===== config.mk =====
export PLATFORM = asap7
export DESIGN_NAME = keypad_scanner
export DESIGN_NICKNAME = d
export VERILOG_FILES = /design/src/rtl/keypad_pkg.sv /design/src/rtl/keypad_frame_filter.sv /design/src/rtl/keypad_scanner.sv
export SDC_FILE = /design/constraint.sdc
export NUM_CORES = 1
export LEC_CHECK = 0
export BUFFER_PORTS_ARGS = -buffer_cell BUFx2_ASAP7_75t_R
export CORE_MARGIN = 1
export CORE_UTILIZATION = 35
export CORNER = WC
export CTS_BUF_LIST = BUFx16f_ASAP7_75t_R
export DETAILED_ROUTE_END_ITERATION = 16
export PLACE_DENSITY = 0.59
export SLEW_MARGIN = 20
export SYNTH_ARGS = -nofsm -noshare
export SYNTH_HDL_FRONTEND = slang
export SYNTH_SLANG_ARGS = --single-unit

===== constraint.sdc =====
# times in ps, capacitances in fF
create_clock -name clk -period 755 [get_ports clk]
set_clock_uncertainty 5 [all_clocks]
set_input_delay 0 -clock clk [delete_from_list [all_inputs] [get_ports clk]]
set_output_delay 0 -clock clk [all_outputs]
set_load 1 [all_outputs]

===== src/rtl/keypad_pkg.sv =====
// Shared definitions for the 4x4 keypad scanner: matrix size, key map, FSM states.
// Latency: n/a (constants and pure functions only).
// Backpressure: n/a.
package keypad_pkg;

  localparam int ROWS = 4;
  localparam int COLS = 4;

  typedef enum logic {
    IDLE = 1'b0,
    HELD = 1'b1
  } key_state_t;

  // Hex code for each switch, indexed by frame bit c*4+r.
  // Columns in order: c0 = 1 4 7 E, c1 = 2 5 8 0, c2 = 3 6 9 F, c3 = A B C D.
  localparam logic [3:0] KEYMAP [16] = '{
    4'h1, 4'h4, 4'h7, 4'hE,
    4'h2, 4'h5, 4'h8, 4'h0,
    4'h3, 4'h6, 4'h9, 4'hF,
    4'hA, 4'hB, 4'hC, 4'hD
  };

  // True when exactly one switch is closed in the frame.
  function automatic logic is_single(input logic [15:0] f);
    return (f != 16'h0000) && ((f & (f - 16'd1)) == 16'h0000);
  endfunction

  // Position of the (single) set bit; only meaningful when is_single() holds.
  function automatic logic [3:0] bit_index(input logic [15:0] f);
    logic [3:0] idx;
    idx = 4'd0;
    for (int i = 0; i < 16; i++) begin
      if (f[i]) idx = 4'(i);
    end
    return idx;
  endfunction

endpackage


===== src/rtl/keypad_frame_filter.sv =====
// Assembles per-column row samples into 16-bit frames and debounces whole frames.
// Latency: frame_accept pulses 1 cycle after the column-3 sample of the accepting frame.
// Backpressure: none; a frame is produced every scan and must be consumed on the pulse.
//
// Ports:
//   clk, reset    clock and synchronous active-high reset
//   sample        last dwell cycle of the current column
//   col           column currently driven
//   row_bits      synchronized active-high row levels
//   frame_accept  one-cycle pulse when the frame has been stable long enough
//   frame         most recent complete frame (bit c*4+r)
module keypad_frame_filter
  import keypad_pkg::*;
#(
  parameter int DEBOUNCE_FRAMES = 4
) (
  input  logic                 clk,
  input  logic                 reset,
  input  logic                 sample,
  input  logic [1:0]           col,
  input  logic [ROWS-1:0]      row_bits,
  output logic                 frame_accept,
  output logic [ROWS*COLS-1:0] frame
);

  localparam int CW = $clog2(DEBOUNCE_FRAMES + 1);

  logic [CW-1:0]               stable_cnt;
  logic [ROWS*(COLS-1)-1:0]    partial;
  logic [ROWS*COLS-1:0]        full_frame;
  logic                        frame_done;

  // Column 3 samples go straight into the compare, so only columns 0..2 are buffered.
  assign full_frame = {row_bits, partial};
  assign frame_done = sample && (col == 2'(COLS - 1));

  always_ff @(posedge clk) begin
    if (reset) begin
      partial      <= '0;
      frame        <= '0;
      stable_cnt   <= '0;
      frame_accept <= 1'b0;
    end else begin
      frame_accept <= 1'b0;
      if (sample) begin
        case (col)
          2'd0:    partial[3:0]  <= row_bits;
          2'd1:    partial[7:4]  <= row_bits;
          2'd2:    partial[11:8] <= row_bits;
          default: ;
        endcase
      end
      if (frame_done) begin
        frame <= full_frame;
        if (full_frame == frame) begin
          // Saturate so a long steady frame is accepted once, not every scan.
          if (stable_cnt != CW'(DEBOUNCE_FRAMES)) begin
            stable_cnt <= stable_cnt + CW'(1);
          end
          frame_accept <= (stable_cnt == CW'(DEBOUNCE_FRAMES - 1));
        end else begin
          stable_cnt <= '0;
        end
      end
    end
  end

endmodule


===== src/rtl/keypad_scanner.sv =====
// 4x4 keypad scanner: column drive, row sync, frame debounce, single-key encode to hex.
// Latency: press reported 1 cycle after frame acceptance; worst case (DEBOUNCE_FRAMES+2)*4*COL_DWELL+3.
// Backpressure: valid/ack register; a press arriving while unacked is dropped and flags key_overrun.
//
// Ports:
//   clk, reset   clock and synchronous active-high reset
//   rows         keypad rows, active-low, asynchronous
//   cols         column drive, active-low, one-cold
//   key_code     hex code of the last accepted key
//   key_valid    key_code holds an unacknowledged press
//   key_ack      consumer acknowledge, effective only while key_valid
//   key_held     accepted key still held down
//   key_overrun  sticky: a press was dropped while key_valid was pending
module keypad_scanner
  import keypad_pkg::*;
#(
  parameter int COL_DWELL       = 50_000,
  parameter int DEBOUNCE_FRAMES = 4
) (
  input  logic            clk,
  input  logic            reset,
  input  logic [ROWS-1:0] rows,
  output logic [COLS-1:0] cols,
  output logic [3:0]      key_code,
  output logic            key_valid,
  input  logic            key_ack,
  output logic            key_held,
  output logic            key_overrun
);

  localparam int DW = $clog2(COL_DWELL);

  logic [ROWS-1:0]      sync1;
  logic [ROWS-1:0]      sync2;
  logic [1:0]           col_idx;
  logic [DW-1:0]        dwell_cnt;
  logic                 dwell_last;
  logic                 frame_accept;
  logic [ROWS*COLS-1:0] frame;
  logic                 press_evt;
  key_state_t           state;

  // Two-flop synchronizer; resets to "all released" (pulled-up rows).
  always_ff @(posedge clk) begin
    if (reset) begin
      sync1 <= '1;
      sync2 <= '1;
    end else begin
      sync1 <= rows;
      sync2 <= sync1;
    end
  end

  assign dwell_last = (dwell_cnt == DW'(COL_DWELL - 1));

  always_ff @(posedge clk) begin
    if (reset) begin
      col_idx   <= 2'd0;
      dwell_cnt <= '0;
    end else if (dwell_last) begin
      dwell_cnt <= '0;
      col_idx   <= col_idx + 2'd1;
    end else begin
      dwell_cnt <= dwell_cnt + DW'(1);
    end
  end

  assign cols = ~(COLS'(1) << col_idx);

  // Sampling at the end of the dwell leaves the synchronizer time to settle on the new column.
  keypad_frame_filter #(
    .DEBOUNCE_FRAMES (DEBOUNCE_FRAMES)
  ) u_filter (
    .clk          (clk),
    .reset        (reset),
    .sample       (dwell_last),
    .col          (col_idx),
    .row_bits     (~sync2),
    .frame_accept (frame_accept),
    .frame        (frame)
  );

  // Multi-key frames are ignored in IDLE, which also rejects ghost patterns.
  assign press_evt = frame_accept && (state == IDLE) && is_single(frame);

  always_ff @(posedge clk) begin
    if (reset) begin
      state       <= IDLE;
      key_held    <= 1'b0;
      key_code    <= 4'h0;
      key_valid   <= 1'b0;
      key_overrun <= 1'b0;
    end else begin
      if (frame_accept) begin
        case (state)
          IDLE: if (is_single(frame)) begin
            state    <= HELD;
            key_held <= 1'b1;
          end
          HELD: if (frame == '0) begin
            state    <= IDLE;
            key_held <= 1'b0;
          end
        endcase
      end

      if (press_evt) begin
        if (!key_valid || key_ack) begin
          key_code    <= KEYMAP[bit_index(frame)];
          key_valid   <= 1'b1;
          key_overrun <= 1'b0;
        end else begin
          key_overrun <= 1'b1;
        end
      end else if (key_valid && key_ack) begin
        key_valid   <= 1'b0;
        key_overrun <= 1'b0;
      end
    end
  end

endmodule


==> summary.txt, run 1 <==
Final Hold Viols -> 0
Min-Delay Path Class -> in -> reg
Path depth of the worst reg2reg path -> 7
Ys async rst share -> 0
DRC -> 0
Critical path launch point -> dwell_cnt[0]
Final Non-Filler Cells -> 488
Top-area cell type share of the netlist area -> 0.376
Status -> complete, no violations
RR Startpoint -> dwell_cnt[0]
Largest net degree at the start of global routing -> 46
Critical path class -> reg -> reg
Crit path launch type -> register
1st-iter DRT viols -> 90
First drt pass iteration count -> 4
H-tree depth -> 3
Worst vdd ir -> 1150 uV
Synth Register Bits -> 66
Syn-to-layout area delta -> 8.70%
Hold endpoint -> key_held
Syn Area/Cell -> 0.125 um2
Arrival time worst endpoint -> 634 ps
Crit path time final -> 591 ps
Via density -> 6.54
Net Sw Power -> 0.0397 mW
Reg clk slew, reported paths -> 14 ps
Hold depth -> 3
Final WS setup -> 164 ps
GR Layer Usage M4 -> 0.0267
Internal -> 0.158 mW
Switching share of power -> 0.200
Total number of vias -> 3193
CTS tree -> done
Post-Place Worst Slack -> 157 ps
N_diodes -> 0
Most Crowded Layer GR -> M2
Ys Warns -> 1
Final period util -> 0.783
Die height -> 14.1 um
Hpwl dp -> 578 um
Congestion Overflow GR -> 0
Drt total wl -> 815 um
Area of the multi-input gates -> 26.1 um2
Routed length per placed instance -> 1.67 um
Final setup violation count -> 0
Clock Tree Buf Depth -> 2
M3 Usage GRT -> 0.101
First-pass GRT wire length -> 1350 um
Sequential fraction of the synthesis area -> 0.376
Initial Util -> 0.357
Flop pwr share -> 0.423
CP Capture Type -> register
Max-slew headroom -> 0.287
Fillers -> 668
Mapped Nets -> 416
Seq. cell area -> 19.2 um2
Power per cell area -> 3570 nW/um2
Setup TNS -> 0 ps
Core ar. -> 143 um2
Max-slew violation count -> 0
Final nets -> 402
R2r setup slk -> 164 ps
Vias in the first global route -> 2935
Lkg Pwr -> 828 nW
Antenna-violating nets left -> 0
Crit-path max FO -> 5
Die W -> 14.1 um
Hold_sp -> reset
Worst-margin pin slew -> 228 ps
Root buffer cell -> BUFx16f
GP Congestion -> 0.529
Clock Sink Count -> 66
Clock share of power -> 0.550
Die area -> 198 um2
Synth Cell Area -> 51.1 um2
Mapped Cells -> 409
Max-cap viol count -> 0
Power share of the combinational group -> 0.026
Most area-consuming cells after synthesis -> DFFHQNx1, NAND2x1, BUFx2, OA211x2, AND3x1
Top Ports -> 18
Core Rows -> 44
GRT Total Usage -> 0.0538
Top FF cell, synth -> DFFHQNx1
RSZ-0062 raised after global routing -> false
Synth area leader -> DFFHQNx1
Worst-skew pair later-pin latency -> 66 ps
Reg2reg end -> dwell_cnt[15]
Yosys cell types -> 31
Placed cell count -> 460
Port Buf Inserts -> 17
Global-route M2 utilization -> 0.120
Worst Path Required -> 797 ps
Share of cells above drive strength 1 -> 0.350
Achievable Freq -> 1690 MHz
Total CTS buffers -> 9
## kinds of logic (layout without fill, tap and decap cells)
logic type / count (synthesis) / count (layout) / share of synthesized area
fa+ha+maj: 1 / 1 / 0.00257
flops: 66 / 66 / 0.376
buf+inv: 94 / 85 / 0.113
xor+xnor: 18 / 18 / 0.0565
compound gates: 83 / 83 / 0.187
simple gates: 147 / 147 / 0.264
## metal layers
layer  vias up  wire [um]
M1        1330          -
M2        1737        355
M3         113        385
M4          13         58
M5           0         15
M6           0          0
M7           -          0
## per-stage QoR
stage          power (mW)  utilization  hold slack, ps  instance area (um2)
2_1_floorplan      0.0899            -            8.22                 51.1
3_3_place_gp       0.0905        0.356            36.2                 50.9
3_5_place_dp       0.0905        0.357            36.4                 51.1
4_1_cts             0.200        0.389            11.4                 55.6
5_1_grt             0.203        0.389            12.8                 55.6
6_report            0.199        0.389            8.43                 55.6
## flip-flops by register name (all words and copies together) (netlist names)
| signal | cells |
|---|---|
| dwell_cnt | 16 |
| u_filter.frame | 16 |
| u_filter.partial | 12 |
| key_code | 4 |
| sync1 | 4 |
| sync2 | 4 |
| u_filter.stable_cnt | 3 |
| col_idx | 2 |
| key_held | 1 |
| key_overrun | 1 |
| key_valid | 1 |
| state | 1 |
| u_filter.frame_accept | 1 |
## cell type report
class / instances / share of cell area
flip-flops and latches: 66 / 0.346
repair buffers: 32 / 0.0441
clock inverters: 6 / 0.00656
clock buffers: 10 / 0.0577
inverters: 37 / 0.0294
well taps: 88 / 0.0462
multi-input cells: 249 / 0.470
## Yosys cell counts, drive strengths merged (2+ instances only)
library cell and count:
AND4 14, OA21 7, AOI22 2, DFFHQN 66, XNOR2 13, INV 37, NOR2 5, AOI21 9
NAND2 57, OR4 8, OA211 35, AO21 12, OR5 2, XOR2 5, AND3 24, OAI21 11
BUF 57, OR3 10, OR2 15, AO32 3, AND2 11
## worst max path at each step
stage | cells past startpoint | endpoint | slack [ps]
2_1_floorplan | 7 | dwell_cnt[15] | 175
3_3_place_gp | 7 | dwell_cnt[15] | 165
3_5_place_dp | 7 | dwell_cnt[15] | 157
4_1_cts | 7 | dwell_cnt[15] | 163
5_1_grt | 7 | dwell_cnt[15] | 149
6_report | 7 | dwell_cnt[15] | 164
## power by group through the flow
stage	logic, mW	clock network (mW)	registers (mW)
3_5_place_dp	0.00450	0	0.0860
6_report	0.00518	0.109	0.0841
2_1_floorplan	0.00396	0	0.0859
3_3_place_gp	0.00447	0	0.0860
4_1_cts	0.00525	0.111	0.0841
5_1_grt	0.00549	0.114	0.0840
## worst max-delay path, cell delays in order (launching register included)
cell and delay, ps:
DFFHQNx1 101, OR5x2 98, OR5x2 104, OR4x2 83, OR2x6 48, OR3x1 53
XOR2x2 55, AND2x4 26
## layout by cell type (no fill, tap or decap), drive strengths merged
cell    netlist  final
OA211        35     35
BUF          57     42
NAND2        57     57
NOR2          5      5
OR3          10     10
OR5           2      2
AND2         11     11
OA22          1      1
OA222         1      1
AOI21         9      9
AO21         12     12
MAJ           1      1
INV          37     43
AOI221        1      1
AOI22         2      2
OA21          7      7
DFFHQN       66     66
XNOR2        13     13
OA221         1      1
AND3         24     24
XOR2          5      5
OR2          15     15
AO32          3      3
OAI21        11     11
AND4         14     14
AND5          1      1
OR4           8      8
## repair_timing
action / CTS / global route
hold endpoints to repair: 10 / 0
hold buffers: 12 / 0
resized for setup: 0 / 0
setup buffers: 0 / 0
Note: power is estimated with default switching activity, not from simulation.
==> inputs of run 2 (changes only) <==
==> constraint.sdc (replaced) <==
# times in ps, capacitances in fF
create_clock -name clk -period 610 [get_ports clk]
set_clock_uncertainty 5 [all_clocks]
set_input_delay 0 -clock clk [delete_from_list [all_inputs] [get_ports clk]]
set_output_delay 0 -clock clk [all_outputs]
set_load 1 [all_outputs]
==> run 2 against run 1 <==
  * Hold slack worse by 0.62 ps
  * Final cell count increased by 1.2%
  * Sequential power grew 24%
  * Die area stayed put
  * Sequential share of layout area down 0.45 points
==> summary.txt, run 2 (synthesized netlist as in run 1, its figures left out) <==
GRT Total Usage -> 0.0553
Setup TNS -> 0 ps
Hold_sp -> reset
Routed length per placed instance -> 1.69 um
CP Capture Type -> register
Max-slew headroom -> 0.276
Crit-path cells -> OR5x2 > OR5x2 > OR4x2 > OR2x6 > OR3x1 > XOR2x2 > AND2x4
Final nets -> 408
Die area -> 198 um2
Hpwl dp -> 599 um
Core ar. -> 143 um2
RR Startpoint -> dwell_cnt[4]
Via density -> 6.45
Crit path max-delay family -> simple AND/OR/NAND/NOR gates
Lkg Pwr -> 843 nW
Crit path launch type -> register
Crit-path max cell delay -> 104 ps
Reg clk slew, reported paths -> 15 ps
Antenna-violating nets left -> 0
Final Hold Viols -> 0
Clock share of power -> 0.570
Commonest cells after routing, fill and taps aside -> DFFHQNx1, NAND2x1, INVx1, BUFx2, OA211x2
Clock Tree Buf Depth -> 2
First-pass GRT wire length -> 1400 um
Syn-to-layout area delta -> 10.1%
N_diodes -> 0
Worst-skew pair later-pin latency -> 66 ps
Switching share of power -> 0.199
Final setup violation count -> 0
DRC -> 0
First drt pass iteration count -> 4
Critical path launch point -> dwell_cnt[4]
Worst-margin pin slew -> 232 ps
Port Buf Inserts -> 17
Net Sw Power -> 0.0512 mW
Initial Util -> 0.357
CTS tree -> done
Final period util -> 0.940
Root buffer cell -> BUFx16f
Worst Path Required -> 650 ps
GP Congestion -> 0.543
Critical path class -> reg -> reg
Status -> complete, no violations
Worst vdd ir -> 2380 uV
Die W -> 14.1 um
Clock Sink Count -> 66
Final WS setup -> 36.4 ps
Share of cells above drive strength 1 -> 0.362
Flop pwr share -> 0.404
Post-CTS sizing -> 0
CP Buf/Inv Count -> 0
Slowest cell on crit path -> OR5x2
Max-cap viol count -> 0
Total CTS buffers -> 9
RSZ-0062 raised after global routing -> false
Max-slew violation count -> 0
Crit-path max FO -> 5
Achievable Freq -> 1740 MHz
Fillers -> 696
Power share of the combinational group -> 0.027
Die height -> 14.1 um
Min-Delay Path Class -> in -> reg
Most frequent CP cell -> OR5x2
1st-iter DRT viols -> 118
Post-Place Worst Slack -> 33.0 ps
Biggest regs -> dwell_cnt (16), u_filter.frame (16), u_filter.partial (12)
Post-CTS Setup Repair Bufs -> 0
Leading cell type in the layout, fill and taps excluded -> DFFHQNx1
Hold_buf cts -> 12
Drt total wl -> 835 um
Power per cell area -> 4560 nW/um2
Total number of vias -> 3184
Largest net degree at the start of global routing -> 46
Congestion Overflow GR -> 0
Crit path time final -> 574 ps
Arrival time worst endpoint -> 614 ps
Vias in the first global route -> 2960
Internal -> 0.205 mW
Core Rows -> 44
H-tree depth -> 3
Top Ports -> 18
run 2: changes by cell type in the layout (fill, tap and decap cells not counted):
cell     previous run  this run
BUFx2              30        37
BUFx16f            10        11
BUFx4f              1         0
INVx1              38        37
INVx2               2         1
INVx6               0         1
run 2: tightest hold or removal path, stage by stage:
cell and delay, ps:
BUFx2 19, BUFx2 50, AOI21x1 22
run 2: cell type report:
type,count,area (um2),area share
clock inverters,5,0.379,0.00673
flip-flops and latches,66,19.2,0.342
multi-input cells,249,26.1,0.464
repair buffers,38,2.84,0.0505
inverters,37,1.63,0.0290
well taps,88,2.57,0.0456
clock buffers,11,3.53,0.0627
run 2: layer usage:
layer / share of wire / global-route usage / up-vias / wire [um]
M3: 0.48 / 0.103 / 85 / 397
M6: 0 / 0 / 0 / 0
M5: 0.017 / 0.0148 / 0 / 14
M7: 0 / 0 / - / 0
M1: - / - / 1342 / -
M2: 0.45 / 0.132 / 1747 / 377
M4: 0.054 / 0.0208 / 10 / 45
run 2: path summary, 6_finish.rpt:
path | to | slack, ps | cells past startpoint
worst max-delay path | dwell_cnt[15] | 36 | 7
worst min-delay path | key_held | 8 | 3
worst max register to register | dwell_cnt[15] | 36 | 7
worst min register to register | sync2[3] | 61 | 1
run 2: power by group through the flow:
stage	Combinational, mW	Sequential, mW	Clock [mW]
finish	0.00681	0.104	0.146
global route	0.00729	0.104	0.153
CTS	0.00689	0.104	0.148
detailed placement	0.00598	0.106	0
global placement	0.00591	0.106	0
floorplan	0.00475	0.106	0
run 2: stage by stage:
| step | cells | utilization | cell area [um2] | hold WS, ps | total power, mW |
|---|---|---|---|---|---|
| CTS | 494 | 0.394 | 56.3 | 10.3 | 0.259 |
| detailed placement | 466 | 0.360 | 51.5 | 36.4 | 0.112 |
| global placement | 466 | 0.360 | 51.5 | 36.2 | 0.112 |
| global route | 494 | 0.394 | 56.3 | 13.9 | 0.264 |
| floorplan | 409 | - | 51.1 | 8.22 | 0.111 |
| finish | 494 | 0.394 | 56.3 | 7.81 | 0.257 |
==> inputs of run 3 (changes only) <==
--- a/config.mk
+++ b/config.mk
@@ -7,11 +7,11 @@
 export LEC_CHECK = 0
 export BUFFER_PORTS_ARGS = -buffer_cell BUFx2_ASAP7_75t_R
 export CORE_MARGIN = 1
-export CORE_UTILIZATION = 35
+export CORE_UTILIZATION = 45
 export CORNER = WC
 export CTS_BUF_LIST = BUFx16f_ASAP7_75t_R
 export DETAILED_ROUTE_END_ITERATION = 16
-export PLACE_DENSITY = 0.59
+export PLACE_DENSITY = 0.7
 export SLEW_MARGIN = 20
 export SYNTH_ARGS = -nofsm -noshare
 export SYNTH_HDL_FRONTEND = slang
==> run 3 against run 2 <==
  * Global-route usage is 0.75 points higher
  * Sequential share of layout area is 0.48 points higher
  * Register-to-register slack better by 2 ps
  * Count of clock-buffer cells in the layout is 2 lower
  * Final cell count is 1.8% lower
  * Design area is 1.4% lower
  * Maximum frequency is 0.32% higher
  * Combinational power hardly changed
  * Non-clock buffer count is 1 higher
  * Clock power is 13% lower
  * Die area is 19% lower
==> summary.txt, run 3 (synthesized netlist as in run 1, its figures left out) <==
Die area -> 160 um2
Min-Delay Path Class -> in -> reg
CP Buf/Inv Count -> 0
Final nets -> 409
Crit path max-delay family -> simple AND/OR/NAND/NOR gates
Largest net degree at the start of global routing -> 46
Max-cap viol count -> 0
First drt pass iteration count -> 4
Crit path launch type -> register
Commonest cells after routing, fill and taps aside -> DFFHQNx1, NAND2x1, INVx1, BUFx2, OA211x2
CTS tree -> done
Hpwl dp -> 572 um
Worst-skew pair later-pin latency -> 65 ps
Critical path class -> reg -> reg
1st-iter DRT viols -> 121
Power per cell area -> 4270 nW/um2
Crit-path max cell delay -> 104 ps
Worst Path Required -> 649 ps
Clock Sink Count -> 66
RSZ-0062 raised after global routing -> false
Die height -> 12.7 um
GRT Total Usage -> 0.0627
Post-layout util -> 0.498
Arrival time worst endpoint -> 611 ps
Die W -> 12.7 um
Crit path time final -> 572 ps
Lkg Pwr -> 831 nW
Via density -> 6.69
Biggest regs -> dwell_cnt (16), u_filter.frame (16), u_filter.partial (12)
Total number of vias -> 3243
DRC -> 0
Syn-to-layout area delta -> 8.58%
Root buffer cell -> BUFx16f
Drt total wl -> 804 um
Reg clk slew, reported paths -> 15 ps
Leading cell type in the layout, fill and taps excluded -> DFFHQNx1
Core Rows -> 39
H-tree depth -> 3
Antenna-violating nets left -> 0
Share of cells above drive strength 1 -> 0.361
Core ar. -> 111 um2
Crit-path max FO -> 5
Final Hold Viols -> 0
Crit-path cells -> OR5x2 > OR5x2 > OR4x2 > OR2x6 > OR3x1 > XOR2x2 > AND2x4
Achievable Freq -> 1750 MHz
Initial Util -> 0.459
Top Ports -> 18
N_diodes -> 0
Final setup violation count -> 0
Slowest cell on crit path -> OR5x2
Post-CTS sizing -> 0
Worst-margin pin slew -> 222 ps
Max-slew violation count -> 0
Routed length per placed instance -> 1.66 um
CP Capture Type -> register
GP Congestion -> 0.548
Total CTS buffers -> 9
Max-slew headroom -> 0.306
Setup TNS -> 0 ps
Congestion Overflow GR -> 0
Worst vdd ir -> 1950 uV
Final period util -> 0.937
Post-Place Cell Area -> 51.3 um2
First-pass GRT wire length -> 1350 um
Clock Tree Buf Depth -> 2
Status -> complete, no violations
R2r setup slk -> 38 ps
Final Cell Area -> 55.5 um2
Most frequent CP cell -> OR5x2
Port Buf Inserts -> 17
Vias in the first global route -> 3025
run 3: final cells by class:
type	count	area, um2
multi-input combinational	249	26.1
tap	78	2.27
sequential	66	19.2
clock inverter	7	0.452
timing repair buffer	39	2.92
clock buffer	9	2.89
inverter	37	1.63
fill	541	55.9
run 3: tightest hold or removal path: cells and delay by family:
family	cells	cell delay [ps]
AOI/OAI and AO/OA	1	22
buffers and inverters	2	69
run 3: worst paths after layout:
| kind | cells after the start | startpoint | endpoint |
|---|---|---|---|
| max | 7 | dwell_cnt[3] | dwell_cnt[15] |
| min | 3 | reset | key_held |
| max reg2reg | 7 | dwell_cnt[3] | dwell_cnt[15] |
| min reg2reg | 1 | sync1[2] | sync2[2] |
run 3: power breakdown:
| group | switching (mW) | leakage (nW) | total, mW | internal (mW) |
|---|---|---|---|---|
| Sequential | 0.000714 | 172 | 0.104 | 0.103 |
| Clock | 0.0447 | 69.7 | 0.127 | 0.0818 |
| Combinational | 0.00315 | 589 | 0.00681 | 0.00307 |
run 3: through the flow:
step / worst slack, ps / std cells / total power, mW / hold slack [ps]
floorplan: 29.7 / 409 / 0.111 / 8.22
global placement: 39.3 / 457 / 0.112 / 36.3
detailed placement: 33.7 / 457 / 0.112 / 36.6
CTS: 39.1 / 485 / 0.238 / 9.19
global route: 30.4 / 485 / 0.242 / 11.3
finish: 38.2 / 485 / 0.237 / 7.14
run 3: per-layer routing:
layer  GRT usage  routed length [um]  up-vias
M7             0                   0        -
M6             0                   0        0
M5        0.0185                  16        0
M4        0.0184                  48       14
M3         0.122                 390      115
M2         0.148                 349     1770
M1             -                   -     1344
run 3: repair_timing:
item | in CTS | in global routing
hold buffers | 12 | 0
setup buffers | 0 | 0
hold endpoints to repair | 10 | 0
